`src/rtl/mux2_chk_pkg.sv`:
```
// mux2_chk_pkg: shared types and helpers for the Logic_mux2 response checker.
//   state_t     - checker FSM states (IDLE, RUN, DONE)
//   stage_t     - one delay-pipeline entry {valid, a, b, c, idx}
//   mux2_golden - reference 2:1 mux, y = c ? b : a
//   MAX_LATENCY - largest supported alignment latency
//   IDX_W       - width of the idx field carried through the pipeline (ITER_W must not exceed it)
package mux2_chk_pkg;

    localparam int unsigned MAX_LATENCY = 7;
    localparam int unsigned IDX_W       = 32;

    typedef enum logic [1:0] {
        IDLE,
        RUN,
        DONE
    } state_t;

    typedef struct packed {
        logic             valid;
        logic             a;
        logic             b;
        logic             c;
        logic [IDX_W-1:0] idx;
    } stage_t;

    function automatic logic mux2_golden(input logic a, input logic b, input logic c);
        return c ? b : a;
    endfunction

endpackage

```
`src/rtl/mux2_chk_delay.sv`:
```
// mux2_chk_delay: LATENCY-deep shift register of stage_t that aligns an accepted
// stimulus vector with the DUT output it produced. LATENCY=0 is a pure wire.
// Ports:
//   clk_i   - clock, rising edge
//   rst_ni  - asynchronous active-low reset, clears every stage
//   clr_i   - synchronous flush of every stage (discards in-flight entries)
//   stage_i - entry written this cycle
//   stage_o - entry leaving the pipeline (stage_i itself when LATENCY=0)
module mux2_chk_delay
    import mux2_chk_pkg::*;
#(
    parameter int unsigned LATENCY = 1
) (
    input  logic   clk_i,
    input  logic   rst_ni,
    input  logic   clr_i,
    input  stage_t stage_i,
    output stage_t stage_o
);

    if (LATENCY == 0) begin : g_bypass
        assign stage_o = stage_i;

        logic unused_ctrl;
        assign unused_ctrl = clk_i ^ rst_ni ^ clr_i;
    end else begin : g_pipe
        stage_t pipe_q [LATENCY];

        always_ff @(posedge clk_i or negedge rst_ni) begin
            if (!rst_ni) begin
                for (int unsigned i = 0; i < LATENCY; i++) begin
                    pipe_q[i] <= '0;
                end
            end else if (clr_i) begin
                for (int unsigned i = 0; i < LATENCY; i++) begin
                    pipe_q[i] <= '0;
                end
            end else begin
                pipe_q[0] <= stage_i;
                for (int unsigned i = 1; i < LATENCY; i++) begin
                    pipe_q[i] <= pipe_q[i-1];
                end
            end
        end

        assign stage_o = pipe_q[LATENCY-1];
    end

endmodule

```
`config.mk`:
```
export PLATFORM = ihp-sg13g2
export DESIGN_NAME = mux2_chk_delay
export DESIGN_NICKNAME = d
export VERILOG_FILES = /design/src/rtl/mux2_chk_pkg.sv /design/src/rtl/mux2_chk_delay.sv
export SDC_FILE = /design/constraint.sdc
export NUM_CORES = 1
export LEC_CHECK = 0
export BUFFER_PORTS_ARGS = -buffer_cell sg13g2_buf_2
export CAP_MARGIN = 20
export CELL_PAD_IN_SITES_DETAIL_PLACEMENT = 0
export CELL_PAD_IN_SITES_GLOBAL_PLACEMENT = 2
export CORE_AREA = 20 20 102 114
export CTS_CLUSTER_DIAMETER = 150
export DETAILED_ROUTE_END_ITERATION = 8
export DIE_AREA = 0 0 122 134
export GPL_ROUTABILITY_DRIVEN = 0
export PLACE_DENSITY_LB_ADDON = 0.25
export SETUP_SLACK_MARGIN = 0.5
export SLEW_MARGIN = 30
export SYNTH_ARGS = -nofsm -noshare
export SYNTH_HDL_FRONTEND = slang
export SYNTH_SLANG_ARGS = --single-unit
export TNS_END_PERCENT = 10
```
`constraint.sdc`:
```
create_clock -name clk_i -period 1 [get_ports clk_i]
set_input_delay 0.1 -clock clk_i [delete_from_list [all_inputs] [get_ports clk_i]]
set_output_delay 0.1 -clock clk_i [all_outputs]
set_load 0.01 [all_outputs]
```
`ihp-sg13g2_excerpts/config.mk`:
```
# Some lines of ihp-sg13g2/config.mk
# The design's config.mk overrides what is set with ?=.
export DONT_USE_CELLS += \
sg13g2_lgcp_1 \
sg13g2_sighold \
sg13g2_slgcp_1 \
sg13g2_dfrbp_2
export IO_PLACER_V ?= Metal2
export IO_PLACER_H ?= Metal3
export CORE_MARGIN ?= 17.5
export PLACE_DENSITY ?= 0.65
export MIN_ROUTING_LAYER    ?= Metal2
export MAX_ROUTING_LAYER    ?= Metal5
```
`ihp-sg13g2_excerpts/tech.lef`:
```
# Some lines of ihp-sg13g2/lef/sg13g2_tech.lef
LAYER Metal2
  TYPE ROUTING ;
  DIRECTION VERTICAL ;
  PITCH 0.48 ;
  WIDTH 0.20 ;
END Metal2
LAYER Metal3
  TYPE ROUTING ;
  DIRECTION HORIZONTAL ;
  PITCH 0.42 ;
  WIDTH 0.20 ;
END Metal3
LAYER Metal4
  TYPE ROUTING ;
  DIRECTION VERTICAL ;
  PITCH 0.48 ;
  WIDTH 0.20 ;
END Metal4
LAYER Metal5
  TYPE ROUTING ;
  DIRECTION HORIZONTAL ;
  PITCH 0.42 ;
  WIDTH 0.20 ;
END Metal5
# Some lines of ihp-sg13g2/lef/sg13g2_stdcell.lef
SITE CoreSite
  CLASS CORE ;
  SIZE 0.48 BY 3.78 ;
END CoreSite
```
`ihp-sg13g2_excerpts/setRC.tcl`:
```
# Some lines of ihp-sg13g2/setRC.tcl
# kohm/um and pF/um, for estimates until the routed wires are extracted.
set_layer_rc -layer Metal2 -resistance 2.53519E-03 -capacitance 1.69121E-04
set_layer_rc -layer Metal3 -resistance 1.54329E-03 -capacitance 1.82832E-04
set_layer_rc -layer Metal4 -resistance 6.31424E-04 -capacitance 1.66454E-04
set_layer_rc -layer Metal5 -resistance 6.84051E-04 -capacitance 8.57431E-05
set_wire_rc -signal -resistance 2.07259E-03 -capacitance 1.73072E-04
set_wire_rc -clock -resistance 2.48603E-03 -capacitance 1.44812E-04
```
`ihp-sg13g2_excerpts/cells.lib`:
```
/* Excerpt of the cell library that the flow read, with its values unchanged. Cells: for some kinds
   of gate, the type with the most instances after synthesis of the first run. It also covers part
   of the worst setup path after synthesis of the first run. Delay tables are given for some arcs of
   that path, cut to the rows and columns near its slews and loads. Other cells, attributes and
   tables are omitted. */
/* ihp-sg13g2/lib/sg13g2_stdcell_typ_1p20V_25C.lib */
library (sg13g2_stdcell_typ_1p20V_25C) {
  delay_model : table_lookup;
  capacitive_load_unit (1,pf);
  leakage_power_unit : "1pW";
  time_unit : "1ns";
  voltage_unit : "1V";
  input_threshold_pct_fall : 50;
  input_threshold_pct_rise : 50;
  nom_temperature : 25;
  nom_voltage : 1.2;
  output_threshold_pct_fall : 50;
  output_threshold_pct_rise : 50;
  slew_lower_threshold_pct_fall : 20;
  slew_lower_threshold_pct_rise : 20;
  slew_upper_threshold_pct_fall : 80;
  slew_upper_threshold_pct_rise : 80;
  operating_conditions (sg13g2_stdcell_typ_1p20V_25C) {
    process : 1;
    temperature : 25;
    voltage : 1.2;
  }
  lu_table_template (TIMING_DELAY_7x7ds1) {
    variable_1 : input_net_transition;
    variable_2 : total_output_net_capacitance;
  }
  cell (sg13g2_buf_16) {
    area : 45.36;
    cell_leakage_power : 1385.39;
    pin (X) {
      direction : "output";
      function : "A";
      max_capacitance : 4.8;
      timing () {
        related_pin : "A";
        timing_sense : positive_unate;
        timing_type : combinational;
        cell_fall (TIMING_DELAY_7x7ds1) {
          index_1 ("0.0186, 0.0966");
          index_2 ("0.001, 0.3744, 0.624");
          values ( \
            "0.0631229, 0.12956, 0.165312", \
            "0.100157, 0.167888, 0.203552" \
          );
        }
      }
    }
    pin (A) {
      direction : "input";
      capacitance : 0.0170499;
    }
  }
  cell (sg13g2_dfrbpq_1) {
    area : 48.9888;
    cell_leakage_power : 510.516;
    pin (Q) {
      direction : "output";
      function : "IQ";
      max_capacitance : 0.3;
    }
    pin (CLK) {
      direction : "input";
      capacitance : 0.00276968;
    }
    pin (D) {
      direction : "input";
      capacitance : 0.00141962;
    }
    pin (RESET_B) {
      direction : "input";
      capacitance : 0.00508666;
    }
    ff (IQ,IQN) {
      clear : "RESET_B'";
      clocked_on : "CLK";
      next_state : "D";
    }
  }
  cell (sg13g2_nor2b_2) {
    area : 12.7008;
    cell_leakage_power : 219.031;
    pin (Y) {
      direction : "output";
      function : "!(A+!B_N)";
      max_capacitance : 0.6;
      timing () {
        related_pin : "A";
        timing_sense : negative_unate;
        timing_type : combinational;
        cell_rise (TIMING_DELAY_7x7ds1) {
          index_1 ("0.0186, 0.0966, 0.174");
          index_2 ("0.001, 0.0468");
          values ( \
            "0.0307219, 0.166918", \
            "0.0513053, 0.202243", \
            "0.0617032, 0.235822" \
          );
        }
      }
    }
    pin (A) {
      direction : "input";
      capacitance : 0.00567165;
    }
    pin (B_N) {
      direction : "input";
      capacitance : 0.00268047;
    }
  }
}
```
; The excerpt's cells in the synthesized netlist of the first run
[synth_cell_usage]
columns = cell, count, total_area_um2
row1 = dfrbpq_1, 36, 1763.6
row2 = nor2b_2, 30, 381.0
row3 = buf_16, 4, 181.4
row4 = types not in the excerpt (1), 6, 54.4
row5 = all cells, 76, 2380.5

; Worst setup path after synthesis of the first run, arc by arc
; Ideal clock, no wire load.
[synth_path_start]
path_kind = input to register
input_arrival_ns = 0.1000
[synth_arcs]
columns = cell, arc, edge_in_out, in_slew_ns, load_pF, cell_delay_ns, t_out_ns
row1 = buf_16, A->X, fall->fall, 0.0000, 0.0674, 0.0660, 0.1660
row2 = buf_16, A->X, fall->fall, 0.0279, 0.0552, 0.0772, 0.2432
row3 = nor2b_2, A->Y, fall->rise, 0.0265, 0.0014, 0.0340, 0.2773
[synth_path_end]
arrival_ns = 0.2773
required_ns = 0.8825
setup_slack_ns = 0.6052

==> results by group, run 1 <==
Detailed routing
  • DR WL Metal4: approximately 25 µm
  • DRT Pass-1 Iters: 4
  • DRT antenna net count: 0
  • # DRC: 0
  • 1st-iter DRT viols: 38
  • Metal3 Routed Length: 1945 µm
  • Routed length on Metal2: between 2000 and 3000 µm
  • DRT Wirelength: slightly below 5000 µm
  • Via count: slightly below 800
  • Routed len/inst: approximately 29 µm
  • Max layer used: Metal4
  • Via density per instance: around 4.6

Layout
  • Share of cells above drive strength 1: approximately two thirds
  • Largest register FFs: 36
  • Most frequent cells in the layout: buf_2, dfrbpq_1, nor2b_2
  • Layout area overhead: 32.39%
  • Diode count: 0
  • Most common cell after layout, fill and taps aside: buf_2
  • Design area: around 0.0032 mm²
  • Layout net count: 210
  • Layout Utilization: 42.57%

Hold path
  • Worst hold path depth: 2
  • Hold Path Class: in -> reg

STA
  • Final Cycle Share: about three fifths
  • Number of max-fanout violations in the final report: 0
  • Fin. max-slew vios: 0
  • Final Hold Fails: 0
  • Worst Tran Pin Value: 244.6 ps
  • Post-route setup slack: between 400 and 500 ps
  • F_max: between 1500 and 2000 MHz
  • Worst hold slack: between 30 and 40 ps
  • Setup violators final: 0
  • Final Critical Period: 589.0 ps
  • Slew margin rel.: between 90% and 100%
  • Final TNS setup: 0 ps
  • Unrepaired setup endpoints after global routing: true

Yosys
  • Syn Inst Count: 76
  • Post-synthesis cell area: 0.002380 mm²
  • Syn avg cell area: ~31 µm²
  • Cell taking the most area after synthesis: dfrbpq_1
  • Synthesized Nets: 115
  • Area contributors post-synth: dfrbpq_1, nor2b_2, buf_16
  • Synth Register Bits: 36
  • Sequential share of the synthesized area: 74.09%
  • Area share of the largest cell type after synthesis: about three quarters
  • Yosys cell types: 4
  • Ys Warns: 1

Global routing
  • Largest net degree at the start of global routing: 9
  • Vias in the first global route: about 900
  • First-pass GRT wire length: approximately 7200 µm
  • Initial antenna violation count: 0
  • Total GRT Usage: 4.415%
  • Grt ovf: 0

Critical path
  • Critical Path AT: around 490 ps
  • Critical Path Start Type: flip-flop
  • Critical Setup Path Class: reg -> out
  • Crit path buffers/inverters: 1
  • Critical path endpoint category: primary output
  • CP max stage delay: 190 ps
  • Crit-path max FO: 1
  • Critical path's top delay family: flip-flops
  • Worst path required time: 900 ps
  • Worst path depth: 1
  • CP Cell Sequence: buf_2
  • Slowest cell on the critical path: dfrbpq_1

Clock network
  • Longest Clk Path Bufs: 2
  • Root Driver: buf_4
  • Clock-pin slew of the registers on the worst-case setup and hold paths: ~40 ps
  • H-tree levels: 3
  • Clock Sinks: 36
  • Hold-fix buffers, CTS: 0
  • Cts bufs inserted: 9
  • Setup Buffers After CTS: 0
  • CTS tree: built

Floorplanning
  • Die height: 134 µm
  • Row count: 24
  • Die Area: roughly 0.016 mm²
  • Die W: 122 µm
  • Initial Util: 32.16%
  • Num tapcells: 0
  • Io pins: 75
  • Core Box Area: roughly 0.0074 mm²

Placement
  • DP HPWL: approximately 4200 µm
  • Port bufs: 74
  • Placed cell areas: between 0.002 and 0.003 mm²
  • Placement Setup Slack: about 320 ps

Power and ir drop
  • Worst vdd ir: ~9700 µV
  • Cell Pwr Density: approximately 920 mW/mm²
  • Pleak: about 290 nW

Outcome
  • Run status: finished clean

Job
  • MaxCap Viol Count: 0
## where the power goes
part | internal, mW | switching (mW)
Clock | 0.341 | 0.320
Sequential | 2.01 | 0.0109
Combinational | 0.136 | 0.0936
## synthesized netlist by cell type
master	n
nor2b_2	30
buf_16	4
dfrbpq_1	36
nor2b_1	6
## area by class of cell
type,count,area [µm²]
Sequential cell,36,1764
Timing Repair Buffer,88,800.2
Fill cell,459,4251
Multi-Input combinational cell,36,435.5
Clock buffer,9,130.6
Clock inverter,4,21.77
## layer usage
metal | vias up | track usage [%]
Metal4 | 0 | 0
Metal5 | - | 0
Metal3 | 3 | 6.174
Metal1 | 454 | -
Metal2 | 338 | 12.15
## per-stage QoR
stage / cells / total power, mW
final: 173 / 2.915
after detailed placement: 160 / 2.279
after global placement: 160 / 2.273
after global routing: 173 / 3.025
after floorplan: 76 / 2.162
after CTS: 173 / 2.947
## timing repair
action / in CTS / in global routing
hold endpoints to repair: 0 / 0
resized for setup: 0 / 0
endpoints found under the setup margin: 36 / 36
## path summary, 6_finish.rpt
| path | startpoint | to | slack, ps |
|---|---|---|---|
| min in group asynchronous | rst_ni | stage_o[8] | 120 |
| max in group asynchronous | rst_ni | stage_o[0] | 560 |
| setup / recovery | stage_o[7] | stage_o[7] | 410 |
| hold / removal | stage_i[35] | stage_o[35] | 30 |
## cell families (layout without fill, tap and decap cells)
kind of cell  Yosys count  in the layout  share of synthesized area (%)
simple gates           36             36                          18.29
buf+inv                 4            101                          7.622
flops                  36             36                          74.09
No activity file was read; power rests on OpenSTA's default activity.
==> inputs of run 2 (changes only) <==
- ABC_AREA: unset -> 1
- CORE_AREA: 20 20 102 114 -> 20 20 109 120
- DIE_AREA: 0 0 122 134 -> 0 0 129 140
- clock period: 1 -> 0.8 ns (I/O delays scaled with it)
==> run 2 against run 1 <==
Compared with the run above:
- the run now ends with hold timing unresolved
- setup slack worse by 180 ps
- combinational power grew 19%
- clock power is 24% higher
- via count up 4.3%
- flip-flop and latch count stayed put
- die area is 10% higher
- critical endpoint is now stage_o[14]
- largest power group unchanged
==> results by group, run 2 <==
Critical path
  • Slowest cell on the critical path: dfrbpq_1 (unchanged)
  • CP Cell Sequence: buf_2 (unchanged)
  • Critical Path Start Type: flip-flop (unchanged)
  • Worst path required time: 720 ps (was 900 ps)
  • Crit path buffers/inverters: 1 (unchanged)
  • Critical path's top delay family: flip-flops (unchanged)
  • Crit-path max FO: 1 (unchanged)
  • Critical Setup Path Class: reg -> out (unchanged)
  • Critical path endpoint category: primary output (unchanged)
  • CP max stage delay: 180 ps (was 190 ps)
  • Worst Setup SP: stage_o[14] (was stage_o[7])
  • Critical Path AT: 490 ps (about the same)

Floorplanning
  • Io pins: 75 (unchanged)
  • Num tapcells: 0 (unchanged)
  • Die height: 140 µm (was 134 µm)
  • Die W: 129 µm (was 122 µm)
  • Die Area: 0.01806 mm² (was 0.01635 mm²)
  • Row count: 25 (was 24)
  • Initial Util: 29.92% (was 32.16%)
  • Core Box Area: 0.008392 mm² (was 0.007403 mm²)

Clock network
  • Clock Sinks: 36 (unchanged)
  • CTS tree: built (unchanged)
  • Cts bufs inserted: 9 (unchanged)
  • Longest Clk Path Bufs: 2 (unchanged)
  • H-tree levels: 3 (unchanged)
  • Clock-pin slew of the registers on the worst-case setup and hold paths: 40 ps (about the same)
  • Post-CTS sizing: 0 (unchanged)
  • Root Driver: buf_4 (unchanged)

Placement
  • DP Cell Count: 192 (was 160)
  • DP HPWL: 4189 µm (was 4178 µm)
  • Port bufs: 74 (unchanged)

Global routing
  • Vias in the first global route: 986 (was 917)
  • Total GRT Usage: 4.131% (was 4.415%)
  • First-pass GRT wire length: 7394 µm (was 7171 µm)
  • Metal4 Resource Use GR: 0% (unchanged)
  • Initial antenna violation count: 0 (unchanged)
  • Gr busiest metal: Metal2 (unchanged)
  • Metal2 GRT Util: 11.46% (was 12.15%)
  • Grt ovf: 0 (unchanged)
  • Routing usage on Metal3: 5.665% (was 6.174%)
  • Largest net degree at the start of global routing: 9 (unchanged)

Yosys
  • Synth Register Bits: 36 (unchanged)
  • XOR/XNOR Fraction of Synth Area: 0% (unchanged)
  • Area share of the largest cell type after synthesis: 70.23% (was 74.09%)
  • Mux cell area share after synthesis: 0% (unchanged)
  • Synthesized Nets: 151 (was 115)
  • Commonest register cell after synthesis: dfrbpq_1 (unchanged)
  • Sequential share of the synthesized area: 70.23% (was 74.09%)
  • Syn Inst Count: 112 (was 76)
  • Cell taking the most area after synthesis: dfrbpq_1 (unchanged)
  • Compound-Gate Fraction of Synth Area: 0% (unchanged)
  • Ys Warns: 1 (unchanged)
  • Commonest cells in the synthesized netlist: dfrbpq_1, inv_1, nor2_2 (was dfrbpq_1, nor2b_2, nor2b_1)
  • Simple-gate share of the synthesized area: 14.74% (was 18.29%)
  • Area contributors post-synth: dfrbpq_1, nor2_2, inv_1 (was dfrbpq_1, nor2b_2, buf_16)
  • Post-synthesis cell area: 0.002511 mm² (was 0.002380 mm²)
  • Yosys cell types: 5 (was 4)
  • Syn avg cell area: 22.42 µm² (was 31.32 µm²)
  • Largest family of logic cells by synthesized area: buffers and inverters (was simple AND/OR/NAND/NOR gates)

Detailed routing
  • DRT Wirelength: 5012 µm (was 4965 µm)
  • Via density per instance: 4.044 (was 4.595)
  • DRT antenna net count: 0 (unchanged)
  • Via count: 829 (was 795)
  • DRT Pass-1 Iters: 2 (was 4)
  • Routed len/inst: 24.45 µm (was 28.70 µm)
  • # DRC: 0 (unchanged)
  • 1st-iter DRT viols: 15 (was 38)

STA
  • F_max: ~1800 MHz
  • Slew margin rel.: 91.82% (was 90.24%)
  • Fin. max-slew vios: 0 (unchanged)
  • Setup violators final: 0 (unchanged)
  • Worst hold slack: -3.743 ps (was 32.14 ps)
  • Number of max-fanout violations in the final report: 0 (unchanged)
  • Final Hold Fails: 4 (was 0)
  • Final TNS setup: 0 ps (unchanged)
  • Unrepaired setup endpoints after global routing: true (unchanged)
  • Worst Tran Pin Value: 205.0 ps (was 244.6 ps)
  • Final Cycle Share: between 70% and 80%
  • Final Critical Period: ~570 ps

Outcome
  • Run status: complete, but fails checks (was finished clean)
  • Failing checks: hold timing

Layout
  • Non-filler instance count after layout: 205 (was 173)
  • Multi-input logic area: 370.1 µm² (was 435.5 µm²)
  • FF/Latch Area: 0.001764 mm² (unchanged)
  • Layout area overhead: 30.56% (was 32.39%)
  • Largest register FFs: 36 (unchanged)
  • Filler cells: 554 (was 459)
  • Diode count: 0 (unchanged)
  • Layout Utilization: 39.07% (was 42.57%)
  • Most frequent cells in the layout: buf_2, inv_1, dfrbpq_1 (was buf_2, dfrbpq_1, nor2b_2)
  • Share of cells above drive strength 1: 57.56% (was 67.63%)
  • Most common cell after layout, fill and taps aside: buf_2 (unchanged)
  • Layout net count: 242 (was 210)

Hold path
  • Hold Path End: stage_o[33] (was stage_o[35])
  • Hold Crit Start: stage_i[33] (was stage_i[35])
  • Hold Path Class: in -> reg (unchanged)
  • Worst hold path depth: 3 (was 2)

Power and ir drop
  • Clk network pwr share: 22.7% (about the same)
  • Sw power: 0.5451 mW (was 0.4249 mW)
  • Internal: 3.080 mW (was 2.490 mW)
  • Worst vdd ir: 11740 µV (was 9705 µV)
  • Cell Pwr Density: 1106 mW/mm² (was 924.9 mW/mm²)
  • Pleak: 334.2 nW (was 285.5 nW)
  • Part of the power in registers: 69.8% (was 69.4%)
  • Comb pwr share: 7.5% (was 7.9%)
  • Sw frac: 15.04% (was 14.58%)

Job
  • MaxCap Viol Count: 0 (unchanged)
-- run 2: cell types whose count changed in the layout (fill, tap and decap cells not counted) --
cell	change
nor2_2	+30
buf_8	+2
nor2b_1	-6
inv_1	+36
buf_1	-5
nor2_1	+6
buf_4	-1
nor2b_2	-30
-- run 2: worst max-delay path by stage --
stage	to	slack, ps	depth (start not counted)
2_1_floorplan	stage_o[10]	420	3
3_3_place_gp	stage_o[14]	200	2
3_5_place_dp	stage_o[17]	170	2
4_1_cts	stage_o[14]	210	1
5_1_grt	stage_o[15]	180	1
6_report	stage_o[14]	230	1
-- run 2: stage by stage --
step	power [mW]	setup slack, ps	cell area [µm²]	hold WS, ps
CTS	3.672	214.2	3279	-12.12
global placement	2.831	195.3	3126	228.5
global route	3.773	178.3	3279	-31.34
detailed placement	2.837	172.4	3126	229.5
finish	3.626	234.3	3279	-3.743
floorplan	2.683	424.6	2511	159.7
-- run 2: tightest hold or removal path, cell delays in order --
cell and delay [ps]:
buf_2 60, inv_1 30, nor2_1 30
-- run 2: layout make-up --
class / instances / share of cell area [%]
clock inverters: 4 / 0.6641
repair buffers: 84 / 24.29
multi-input cells: 36 / 11.29
inverters: 36 / 5.977
clock buffers: 9 / 3.985
flip-flops and latches: 36 / 53.79
-- run 2: timing repair --
action,in CTS,in global routing
setup endpoints to repair,77,83
setup buffers,0,0
endpoints found under the hold margin,16,35
-- run 2: per-layer routing --
metal	part of all wire (%)	vias up	wire (µm)
Metal1	-	516	-
Metal2	61	313	3041
Metal3	39	0	1971
Metal4	0	0	0
Metal5	0	-	0
-- run 2: logic make-up (layout without fill, tap and decap cells) --
| family | after synthesis | after routing |
|---|---|---|
| flops | 36 | 36 |
| simple gates | 36 | 36 |
| buf+inv | 40 | 133 |
-- run 2: power groups by stage --
stage	clock network [mW]	logic [mW]	registers [mW]
2_1_floorplan	0	0.108	2.57
3_3_place_gp	0	0.278	2.55
6_report	0.823	0.273	2.53
4_1_cts	0.860	0.282	2.53
3_5_place_dp	0	0.283	2.55
5_1_grt	0.940	0.303	2.53
